===== config.mk =====
export PLATFORM = asap7
export DESIGN_NAME = flog_front_ctrl
export DESIGN_NICKNAME = d
export VERILOG_FILES = /design/src/rtl/flog_front_ctrl.sv
export SDC_FILE = /design/constraint.sdc
export NUM_CORES = 1
export LEC_CHECK = 0
export ABC_AREA = 1
export BUFFER_PORTS_ARGS = -buffer_cell BUFx2_ASAP7_75t_R
export CAP_MARGIN = 20
export CORE_MARGIN = 1
export CORE_UTILIZATION = 40
export CORNER = WC
export DETAILED_ROUTE_END_ITERATION = 12
export GPL_ROUTABILITY_DRIVEN = 0
export PLACE_DENSITY = 0.67
export SLEW_MARGIN = 5
export SYNTH_ARGS = -nofsm -noshare
export SYNTH_HDL_FRONTEND = slang
export SYNTH_SLANG_ARGS = --single-unit

===== constraint.sdc =====
# times in ps, capacitances in fF
create_clock -name clk -period 370 [get_ports clk]
set_input_delay 74 -clock clk [delete_from_list [all_inputs] [get_ports clk]]
set_output_delay 74 -clock clk [all_outputs]
set_load 1 [all_outputs]

===== src/rtl/flog_front_ctrl.sv =====
// Front-end controller for the bfloat16 log2 datapath: classifies operands, resolves specials locally,
// issues normals to the log2 core with a watchdog. Optional FLOG_STATS_EN adds accept counters.
module flog_front_ctrl #(
  parameter int EXP            = 8,
  parameter int MAN            = 7,
  parameter int TIMEOUT_CYCLES = 64,
  parameter int CNT_W          = 7
) (
  input  logic                 clk,
  input  logic                 rst,
  input  logic [EXP+MAN:0]     in_data,
  input  logic                 in_valid,
  output logic                 in_ready,
  output logic [EXP+MAN:0]     out_data,
  output logic                 out_valid,
  input  logic                 out_ready,
  output logic                 err_timeout,
  output logic                 core_sign,
  output logic [EXP-1:0]       core_exponent,
  output logic [MAN-1:0]       core_fractional,
  output logic                 core_valid,
  input  logic                 core_s,
  input  logic [EXP-1:0]       core_e,
  input  logic [MAN-1:0]       core_f,
  input  logic                 core_done,
  output logic [1:0]           dbg_state
`ifdef FLOG_STATS_EN
  ,
  output logic [15:0]          stat_special,
  output logic [15:0]          stat_core
`endif
);

  // Handshakes: a transfer happens on a rising clk edge where valid && ready are both high;
  // a producer holds valid and its data stable until that edge.

  localparam int W = 1 + EXP + MAN;

  localparam logic [W-1:0] C_NEG_INF = {1'b1, {EXP{1'b1}}, {MAN{1'b0}}};
  localparam logic [W-1:0] C_POS_INF = {1'b0, {EXP{1'b1}}, {MAN{1'b0}}};
  localparam logic [W-1:0] C_QNAN    = {1'b0, {EXP{1'b1}}, 1'b1, {(MAN-1){1'b0}}};
  localparam logic [W-1:0] C_ONE     = {1'b0, 1'b0, {(EXP-1){1'b1}}, {MAN{1'b0}}};
  localparam logic [W-1:0] C_ZERO    = '0;

  localparam logic [CNT_W-1:0] WD_LAST = CNT_W'(TIMEOUT_CYCLES - 1);

  typedef enum logic [1:0] {
    S_IDLE  = 2'd0,
    S_ISSUE = 2'd1,
    S_WAIT  = 2'd2,
    S_OUT   = 2'd3
  } state_t;

  state_t             r_state;
  logic [W-1:0]       r_out_data;
  logic               r_out_valid;
  logic               r_err_timeout;
  logic               r_core_sign;
  logic [EXP-1:0]     r_core_exponent;
  logic [MAN-1:0]     r_core_fractional;
  logic               r_core_valid;
  logic [CNT_W-1:0]   r_wd;

  logic               w_sign;
  logic [EXP-1:0]     w_exp;
  logic [MAN-1:0]     w_frac;
  logic               w_special;
  logic [W-1:0]       w_special_res;
  logic               w_in_ready;
  logic               w_accept;

  assign w_sign = in_data[W-1];
  assign w_exp  = in_data[EXP+MAN-1:MAN];
  assign w_frac = in_data[MAN-1:0];

  // Order matters: zero/denormal first so -0 gives -inf, NaN before sign so -NaN stays NaN.
  always_comb begin
    w_special     = 1'b1;
    w_special_res = C_ZERO;
    if (w_exp == '0) begin
      w_special_res = C_NEG_INF;
    end else if ((w_exp == {EXP{1'b1}}) && (w_frac != '0)) begin
      w_special_res = C_QNAN;
    end else if (w_sign) begin
      w_special_res = C_QNAN;
    end else if (w_exp == {EXP{1'b1}}) begin
      w_special_res = C_POS_INF;
    end else if (in_data == C_ONE) begin
      w_special_res = C_ZERO;
    end else begin
      w_special     = 1'b0;
    end
  end

  assign w_in_ready = (r_state == S_IDLE) && !rst;
  assign w_accept   = in_valid && w_in_ready;

  always_ff @(posedge clk) begin
    if (rst) begin
      r_state           <= S_IDLE;
      r_out_data        <= '0;
      r_out_valid       <= 1'b0;
      r_err_timeout     <= 1'b0;
      r_core_sign       <= 1'b0;
      r_core_exponent   <= '0;
      r_core_fractional <= '0;
      r_core_valid      <= 1'b0;
      r_wd              <= '0;
    end else begin
      case (r_state)
        S_IDLE: begin
          if (w_accept) begin
            if (w_special) begin
              r_out_data    <= w_special_res;
              r_err_timeout <= 1'b0;
              r_out_valid   <= 1'b1;
              r_state       <= S_OUT;
            end else begin
              r_core_sign       <= w_sign;
              r_core_exponent   <= w_exp;
              r_core_fractional <= w_frac;
              r_core_valid      <= 1'b1;
              r_state           <= S_ISSUE;
            end
          end
        end
        S_ISSUE: begin
          r_core_valid <= 1'b0;
          r_wd         <= '0;
          r_state      <= S_WAIT;
        end
        S_WAIT: begin
          r_wd <= r_wd + 1'b1;
          // A result arriving on the last watchdog cycle is still taken.
          if (core_done) begin
            r_out_data    <= {core_s, core_e, core_f};
            r_err_timeout <= 1'b0;
            r_out_valid   <= 1'b1;
            r_state       <= S_OUT;
          end else if (r_wd == WD_LAST) begin
            r_out_data    <= C_QNAN;
            r_err_timeout <= 1'b1;
            r_out_valid   <= 1'b1;
            r_state       <= S_OUT;
          end
        end
        S_OUT: begin
          if (out_ready) begin
            r_out_valid <= 1'b0;
            r_state     <= S_IDLE;
          end
        end
        default: begin
          r_state <= S_IDLE;
        end
      endcase
    end
  end

`ifdef FLOG_STATS_EN
  logic [15:0] r_stat_special;
  logic [15:0] r_stat_core;

  always_ff @(posedge clk) begin
    if (rst) begin
      r_stat_special <= '0;
      r_stat_core    <= '0;
    end else if (w_accept) begin
      if (w_special) begin
        if (r_stat_special != 16'hFFFF) r_stat_special <= r_stat_special + 16'd1;
      end else begin
        if (r_stat_core != 16'hFFFF) r_stat_core <= r_stat_core + 16'd1;
      end
    end
  end

  assign stat_special = r_stat_special;
  assign stat_core    = r_stat_core;
`endif

  assign in_ready        = w_in_ready;
  assign out_data        = r_out_data;
  assign out_valid       = r_out_valid;
  assign err_timeout     = r_err_timeout;
  assign core_sign       = r_core_sign;
  assign core_exponent   = r_core_exponent;
  assign core_fractional = r_core_fractional;
  assign core_valid      = r_core_valid;
  assign dbg_state       = r_state;

endmodule


==> impl_results.md, run 1 <==
- Result of the run: finished with violations
- Violations in the final reports: setup timing
- CP endpoint kind: register
- Overall die height: 11.6 um
- Worst slew pin tran: 212 ps
- TritonCTS clock tree: built
- Number of top-level pins: 75
- Number of H-tree levels: 2
- Residual DRC count: 0
- Period minus WS final: around 400 ps
- Count of placed standard cells in the final layout, fillers left out: between 500 and 600
- Data required time of the worst path: 429 ps
- Vias: 2,836
- Final antenna diode count: 0
- Overall Power: 0.398 mW
- Core box area: 90.3 um^2
- Total Routing Usage GR: about 6.5%
- Maximum number of pins on one net before global-route repair: 23
- Synthesized flop and latch total: 44
- End of the worst register-to-register path: out_data[9]$_SDFFE_PP0P_
- Largest driver fanout on the critical path: 4
- Vias per std cell: 5.58
- Fin Clk Skew: 9.35 ps
- Hpwl dp: just under 600 um
- Hold path depth: 3
- Synthesized Nets: around 350
- Effective utilization at floorplan: between 40% and 50%
- # rows: 35
- Reg-to-Reg Start: dbg_state[1]$_SDFFE_PP0P_
- WHS Endpoint: out_data[4]$_SDFFE_PP0P_
- Final Cycle Share: 106%
- Post-layout net count: 474
- Fin. Hold Viols: 0
- Grt ovf: 0
- Cell area after placement: roughly 48 um^2
- Number of buffers inserted by port buffering: 74
- Static leakage power: 661 nW
- Worst max-slew margin expressed relative to the limit: 33.9%
- Clock network latency to the later pin of the worst-skew pair: 85 ps
- Warnings from Yosys: 1
- Element type at the critical path start: register
- Final design area excluding fillers: about 50 um^2
- Share of final-layout standard cells stronger than drive strength 1: 45.7%
- Number of maximum-capacitance constraint violations: 0
- Endpoint arrival time on the critical path: 453 ps
- Hold Worst Slack: 12.1 ps
- Placed Cells incl. Taps: around 500
- First-pass GRT wire length: ~1200 um
- Number of standard cells after synthesis: 311
- Final setup margin: -24.0 ps
- Register-to-register path setup slack: -24 ps
- Number of clock sinks: between 40 and 50
- Clock root cell: BUFx2_ASAP7_75t_R
- Iter 0 DRT Violations: 27
- Cts bufs inserted: 5
- Reg2reg path depth: 11
- Maximum count of clock buffers along a single path: 2
- Synthesized area: ~37 um^2
- Post-DRT Antenna Nets: 0
- Min-Delay Path Class: input pin to register
- Hold Startpoint: core_f[4]
- Count of final max-slew check failures: 0
- Clock-pin slew on the worst setup and hold paths: between 60 and 70 ps
- Unrepaired setup endpoints after global routing: yes
- Multi-input logic area: 20.3 um^2
- Area overhead of the layout relative to synthesis: 35.6%
- Per-instance average area after synthesis: 0.119 um^2
- Max Freq: roughly 2.5 GHz
- Maximum ir drop on the vdd rail: 2.65 mV
- Power density over cell area: 7940 nW/um^2
- Width of the chip: ~12 um
- First-pass DRT Iterations: 2
- Combined flip-flop and latch cell area: around 13 um^2
- Final setup vio count: 22
- Filler Cell Count: 506
- Seq/Total Area, Yosys: 34.7%
- Vias in the first global route: 2,742
- Sum of routed wire length over all layers: 728 um
- Critical setup path kind: register to register
- Mean routed wirelength per cell: ~1.4 um
- DIE AREA: 135 um^2
- Count of different cell masters after synthesis: 24
==> registers in the layout (all words and copies together) (netlist names) <==
name             flops
out_valid            1
core_exponent        8
err_timeout          1
core_fractional      7
r_wd                 7
dbg_state            2
core_sign            1
out_data            16
core_valid           1
==> power breakdown <==
group / internal (mW) / total, mW / switching, mW
Sequential: 0.133 / 0.139 / 0.00545
Combinational: 0.0848 / 0.178 / 0.0932
Clock: 0.0420 / 0.0804 / 0.0384
==> cell families after synthesis <==
kind of cell / share of synthesized area, %
simple gates: 27.3
compound gates: 26.5
buf+inv: 11.5
flops: 34.7
==> area by class of cell <==
class	count	area share, %
multi-input combinational	189	40.5
sequential	44	25.6
timing repair buffer	135	22.0
inverter	62	5.62
tap	70	4.07
clock buffer	7	2.01
clock inverter	1	0.145
==> metal layers <==
metal / vias to the layer above / global-route usage (%) / wire [um]
M2: 1467 / 14.5 / 303
M5: 0 / 1.47 / 22
M3: 126 / 12.8 / 326
M6: 0 / 0 / 0
M7: - / 0 / 0
M1: 1216 / - / -
M4: 27 / 3.22 / 76
==> worst max-delay path: stages (launching register included) <==
cell and delay, ps:
DFFHQNx1_ASAP7_75t_R 95, BUFx3_ASAP7_75t_R 37, INVx3_ASAP7_75t_R 13, NAND2x2_ASAP7_75t_R 17
NOR2x2_ASAP7_75t_R 19, OAI21x1_ASAP7_75t_R 25, NAND3x1_ASAP7_75t_R 32, AOI21x1_ASAP7_75t_R 32
INVx4_ASAP7_75t_R 27, BUFx4f_ASAP7_75t_R 39, NAND2x2_ASAP7_75t_R 14, AOI21x1_ASAP7_75t_R 17
==> Yosys cell counts, drive strengths merged <==
cell | count | area share [%]
NAND3 | 5 | 2.2
OAI21 | 5 | 1.6
AO32 | 3 | 0.95
BUF | 16 | 3.9
OA211 | 4 | 1.3
OR3 | 3 | 0.71
NOR2 | 29 | 7.5
AND2 | 3 | 0.71
AOI21 | 42 | 13
AO21 | 12 | 2.8
NOR3 | 1 | 0.43
NAND2 | 56 | 15
OA21 | 24 | 6.6
AND3 | 2 | 0.47
DFFHQN | 44 | 35
INV | 62 | 7.6
==> placed cells by master, fill, tap and decap left out <==
master	count
BUFx2_ASAP7_75t_R	118
INVx1_ASAP7_75t_R	58
DFFHQNx1_ASAP7_75t_R	44
AOI21x1_ASAP7_75t_R	42
NAND2x1_ASAP7_75t_R	40
NOR2x1_ASAP7_75t_R	24
OA21x2_ASAP7_75t_R	24
NAND2x2_ASAP7_75t_R	16
AO21x1_ASAP7_75t_R	12
BUFx6f_ASAP7_75t_R	11
BUFx3_ASAP7_75t_R	8
NOR2x2_ASAP7_75t_R	5
OAI21x1_ASAP7_75t_R	5
NAND3x1_ASAP7_75t_R	4
OA211x2_ASAP7_75t_R	4
OR3x1_ASAP7_75t_R	3
AO32x1_ASAP7_75t_R	3
INVx3_ASAP7_75t_R	2
AND2x2_ASAP7_75t_R	2
INVx2_ASAP7_75t_R	2
AND3x1_ASAP7_75t_R	2
AND2x4_ASAP7_75t_R	1
NAND3x2_ASAP7_75t_R	1
INVx4_ASAP7_75t_R	1
NOR3x1_ASAP7_75t_R	1
BUFx10_ASAP7_75t_R	1
BUFx24_ASAP7_75t_R	1
BUFx4f_ASAP7_75t_R	1
BUFx12f_ASAP7_75t_R	1
BUFx5_ASAP7_75t_R	1
==> what timing repair did <==
| action | 4_1_cts | 5_1_grt |
|---|---|---|
| setup endpoints to repair | 37 | 37 |
| setup buffers | 5 | 1 |
| gates cloned | 0 | 2 |
| pin swaps | 0 | 4 |
| hold endpoints to repair | 0 | 0 |
| gates resized for setup | 9 | 13 |
| hold buffers | 0 | 0 |
==> how the worst max path moves through the flow <==
| stage | startpoint | endpoint | slack (ps) |
|---|---|---|---|
| 3_3_place_gp | in_data[13] | out_data[7]$_SDFFE_PP0P_ | -36 |
| 6_report | dbg_state[1]$_SDFFE_PP0P_ | out_data[9]$_SDFFE_PP0P_ | -24 |
| 5_1_grt | dbg_state[1]$_SDFFE_PP0P_ | out_data[9]$_SDFFE_PP0P_ | -42 |
| 4_1_cts | dbg_state[1]$_SDFFE_PP0P_ | out_data[9]$_SDFFE_PP0P_ | -22 |
| 3_5_place_dp | in_data[13] | out_data[12]$_SDFFE_PP0P_ | -44 |
| 2_1_floorplan | dbg_state[1]$_SDFFE_PP0P_ | err_timeout$_SDFFE_PP0P_ | -54 |
==> through the flow <==
step                util (%)  worst slack (ps)  TNS [ps]
global route            55.5             -42.3      -855
global placement        52.8             -36.2      -959
detailed placement      52.8             -44.2     -1146
floorplan                  -             -53.9      -719
CTS                     54.7             -21.8      -406
finish                  55.5             -24.0      -417
No activity file was read; power rests on OpenSTA's default activity.
==> run 2, diff against run 1 <==
--- a/config.mk
+++ b/config.mk
@@ -14,6 +14,7 @@
 export DETAILED_ROUTE_END_ITERATION = 12
 export GPL_ROUTABILITY_DRIVEN = 0
 export PLACE_DENSITY = 0.67
+export REMOVE_ABC_BUFFERS = 1
 export SLEW_MARGIN = 5
 export SYNTH_ARGS = -nofsm -noshare
 export SYNTH_HDL_FRONTEND = slang
==> run 2 against run 1 <==
Net effect:
- the run still ends with setup timing unresolved
- first-iteration DRC count rose by 11%
- via count rose by 0.11%
- die area did not move
- register-to-register slack got worse by 3 ps
- design area rose by 2.4%
- critical path depth fell by 1
- utilization rose by 1.3 points
- clock power fell by 31%
- largest power group unchanged
==> impl_results.md, run 2 (synthesis results as in run 1) <==
- Result of the run: finished with violations
- Violations in the final reports: setup timing
- Hold Startpoint: core_f[5]
- Total Routing Usage GR: 6.75% (+0.21 points)
- Post-DRT Antenna Nets: 0 (unchanged)
- CP endpoint kind: register
- Vias: 2,839 (+0.11%)
- Element type at the critical path start: register
- Number of buffers inserted by port buffering: 74 (unchanged)
- Hold path depth: 3 (unchanged)
- Reg-to-Reg Start: dbg_state[0]$_SDFFE_PP0P_
- WHS Endpoint: out_data[5]$_SDFFE_PP0P_
- Final Cycle Share: 107% (+0.74 points)
- First-pass DRT Iterations: 4 (+2)
- Fin Clk Skew: 9.17 ps (-0.177 ps)
- Number of clock sinks: 44 (unchanged)
- Min-Delay Path Class: input pin to register
- Maximum ir drop on the vdd rail: 2.89 mV (+9.2%)
- Max FFs per register: 16 (unchanged)
- Vias in the first global route: 2,813 (+2.6%)
- Highest-count cells in the layout ignoring fill and taps: BUFx2_ASAP7_75t_R, INVx1_ASAP7_75t_R, DFFHQNx1_ASAP7_75t_R
- Sum of routed wire length over all layers: 714 um (-1.9%)
- Vias per std cell: 5.53 (-0.87%)
- Peak per-stage delay on the critical path: 109 ps (+15 ps)
- TritonCTS clock tree: built
- Final setup margin: -26.8 ps (-2.73 ps)
- Iter 0 DRT Violations: 30 (+11%)
- Cts bufs inserted: 5 (unchanged)
- Effective utilization at floorplan: 40.9% (unchanged)
- Share of final-layout standard cells stronger than drive strength 1: 48.5% (+2.9 points)
- Core box area: 90.3 um^2 (unchanged)
- Critical setup path kind: register to register
- Endpoint arrival time on the critical path: 453 ps (about the same)
- Reg2reg path depth: 10 (-1)
- Width of the chip: 11.6 um (unchanged)
- Clock-pin slew on the worst setup and hold paths: 61 ps (-7 ps)
- Area overhead of the layout relative to synthesis: 38.9%
- Unrepaired setup endpoints after global routing: yes
- Overall Power: 0.391 mW (-1.7%)
- Register-to-register path setup slack: -27 ps (-3 ps)
- Period minus WS final: 397 ps (+2.73 ps)
- Commonest non-fill, non-tap cell in the layout: BUFx2_ASAP7_75t_R
- Clock network latency to the later pin of the worst-skew pair: 82 ps (-4 ps)
- Hold Worst Slack: 19.1 ps (+7.01 ps)
- Largest driver fanout on the critical path: 7 (+3)
- Final antenna diode count: 0 (unchanged)
- Max Freq: 2.52 GHz (-0.69%)
- Grt ovf: 0 (unchanged)
- Residual DRC count: 0 (unchanged)
- Overall die height: 11.6 um (unchanged)
- Count of final max-slew check failures: 0 (unchanged)
- Hpwl dp: 572 um (-2.1%)
- Maximum number of pins on one net before global-route repair: 24 (+4.3%)
- Clock root cell: BUFx2_ASAP7_75t_R
- Number of maximum-capacitance constraint violations: 0 (unchanged)
- Final design area excluding fillers: 51.3 um^2 (+2.4%)
- Crit-path cells: BUFx6f -> NAND2x2 -> NOR2x2 -> OAI21x1 -> NAND3x1 -> AOI21x1 -> INVx4 -> BUFx12f -> NAND2x2 -> AOI21x1
- CTS hold repair buffers: 0 (unchanged)
- # rows: 35 (unchanged)
- Power density over cell area: 7620 nW/um^2 (-4.0%)
- Filler Cell Count: 502 (-0.79%)
- Number of top-level pins: 75 (unchanged)
- DIE AREA: 135 um^2 (unchanged)
- Static leakage power: 692 nW (+4.7%)
- Mean routed wirelength per cell: 1.39 um (-2.9%)
- Worst max-slew margin expressed relative to the limit: 32.5% (-1.3 points)
- End of the worst register-to-register path: out_data[3]$_SDFFE_PP0P_
- Fin Setup TNS: -457 ps (-40.1 ps)
- Maximum count of clock buffers along a single path: 2 (unchanged)
- First-pass GRT wire length: 1210 um (+2.8%)
- Cell area after placement: 47.3 um^2 (-0.86%)
- Fin. Hold Viols: 0 (unchanged)
- Number of H-tree levels: 2 (unchanged)
- Worst slew pin tran: 216 ps (+4.32 ps)
- Post-layout net count: 480 (+1.3%)
- Cell at the slowest stage of the critical path: DFFHQNx1_ASAP7_75t_R
- Final setup vio count: 24 (+9.1%)
- Data required time of the worst path: 427 ps (-2 ps)
-- run 2: how the worst max path moves through the flow --
stage,cells past startpoint,to,startpoint,slack (ps)
after detailed placement,10,core_fractional[4]$_SDFFE_PP0P_,in_data[7],-40
final,10,out_data[3]$_SDFFE_PP0P_,dbg_state[0]$_SDFFE_PP0P_,-27
after CTS,10,out_data[5]$_SDFFE_PP0P_,dbg_state[0]$_SDFFE_PP0P_,-31
after floorplan,8,out_data[6]$_SDFFE_PP0P_,dbg_state[0]$_SDFFE_PP0P_,-179
after global routing,10,out_data[3]$_SDFFE_PP0P_,dbg_state[0]$_SDFFE_PP0P_,-44
after global placement,10,core_exponent[0]$_SDFFE_PP0P_,in_data[7],-35
-- run 2: per-stage QoR --
stage	std cells	utilization, %	worst slack, ps
2_1_floorplan	295	-	-179
3_3_place_gp	493	52.4	-35.2
3_5_place_dp	493	52.4	-40.3
4_1_cts	509	56.2	-31.3
5_1_grt	513	56.8	-44.1
6_report	513	56.8	-26.8
-- run 2: layout make-up --
cell class,instances,area (um^2),share of cell area (%)
Clock buffer,7,0.642,1.25
Inverter,62,2.84,5.54
Multi-Input combinational cell,189,20.8,40.5
Sequential cell,44,12.8,25.0
Tap cell,70,2.04,3.98
Timing Repair Buffer,141,12.2,23.8
-- run 2: critical path, delay by kind of cell, from the launching register on --
kind / cells / cell delay, ps
AOI/OAI and AO/OA: 3 / 74
and+or+nand+nor: 4 / 80
buffers and inverters: 3 / 104
DFF: 1 / 109
-- run 2: routing by layer --
layer	routed length (um)	GRT usage (%)	up-vias
M5	25	1.68	0
M1	-	-	1228
M6	0	0	0
M2	297	14.9	1451
M7	0	0	-
M4	55	2.75	36
M3	335	13.5	124
-- run 2: power breakdown --
part | internal (mW) | switching [mW] | total [mW] | leakage, nW
clock | 0.0218 | 0.0339 | 0.0557 | 9.90
combinational | 0.0965 | 0.0991 | 0.196 | 568
sequential | 0.133 | 0.00583 | 0.139 | 115
-- run 2: what timing repair did --
item	4_1_cts	5_1_grt
cloned	3	0
resized for setup	43	9
setup buffers	6	4
pin swaps	9	6
endpoints found under the setup margin	38	41
hold endpoints to repair	0	0
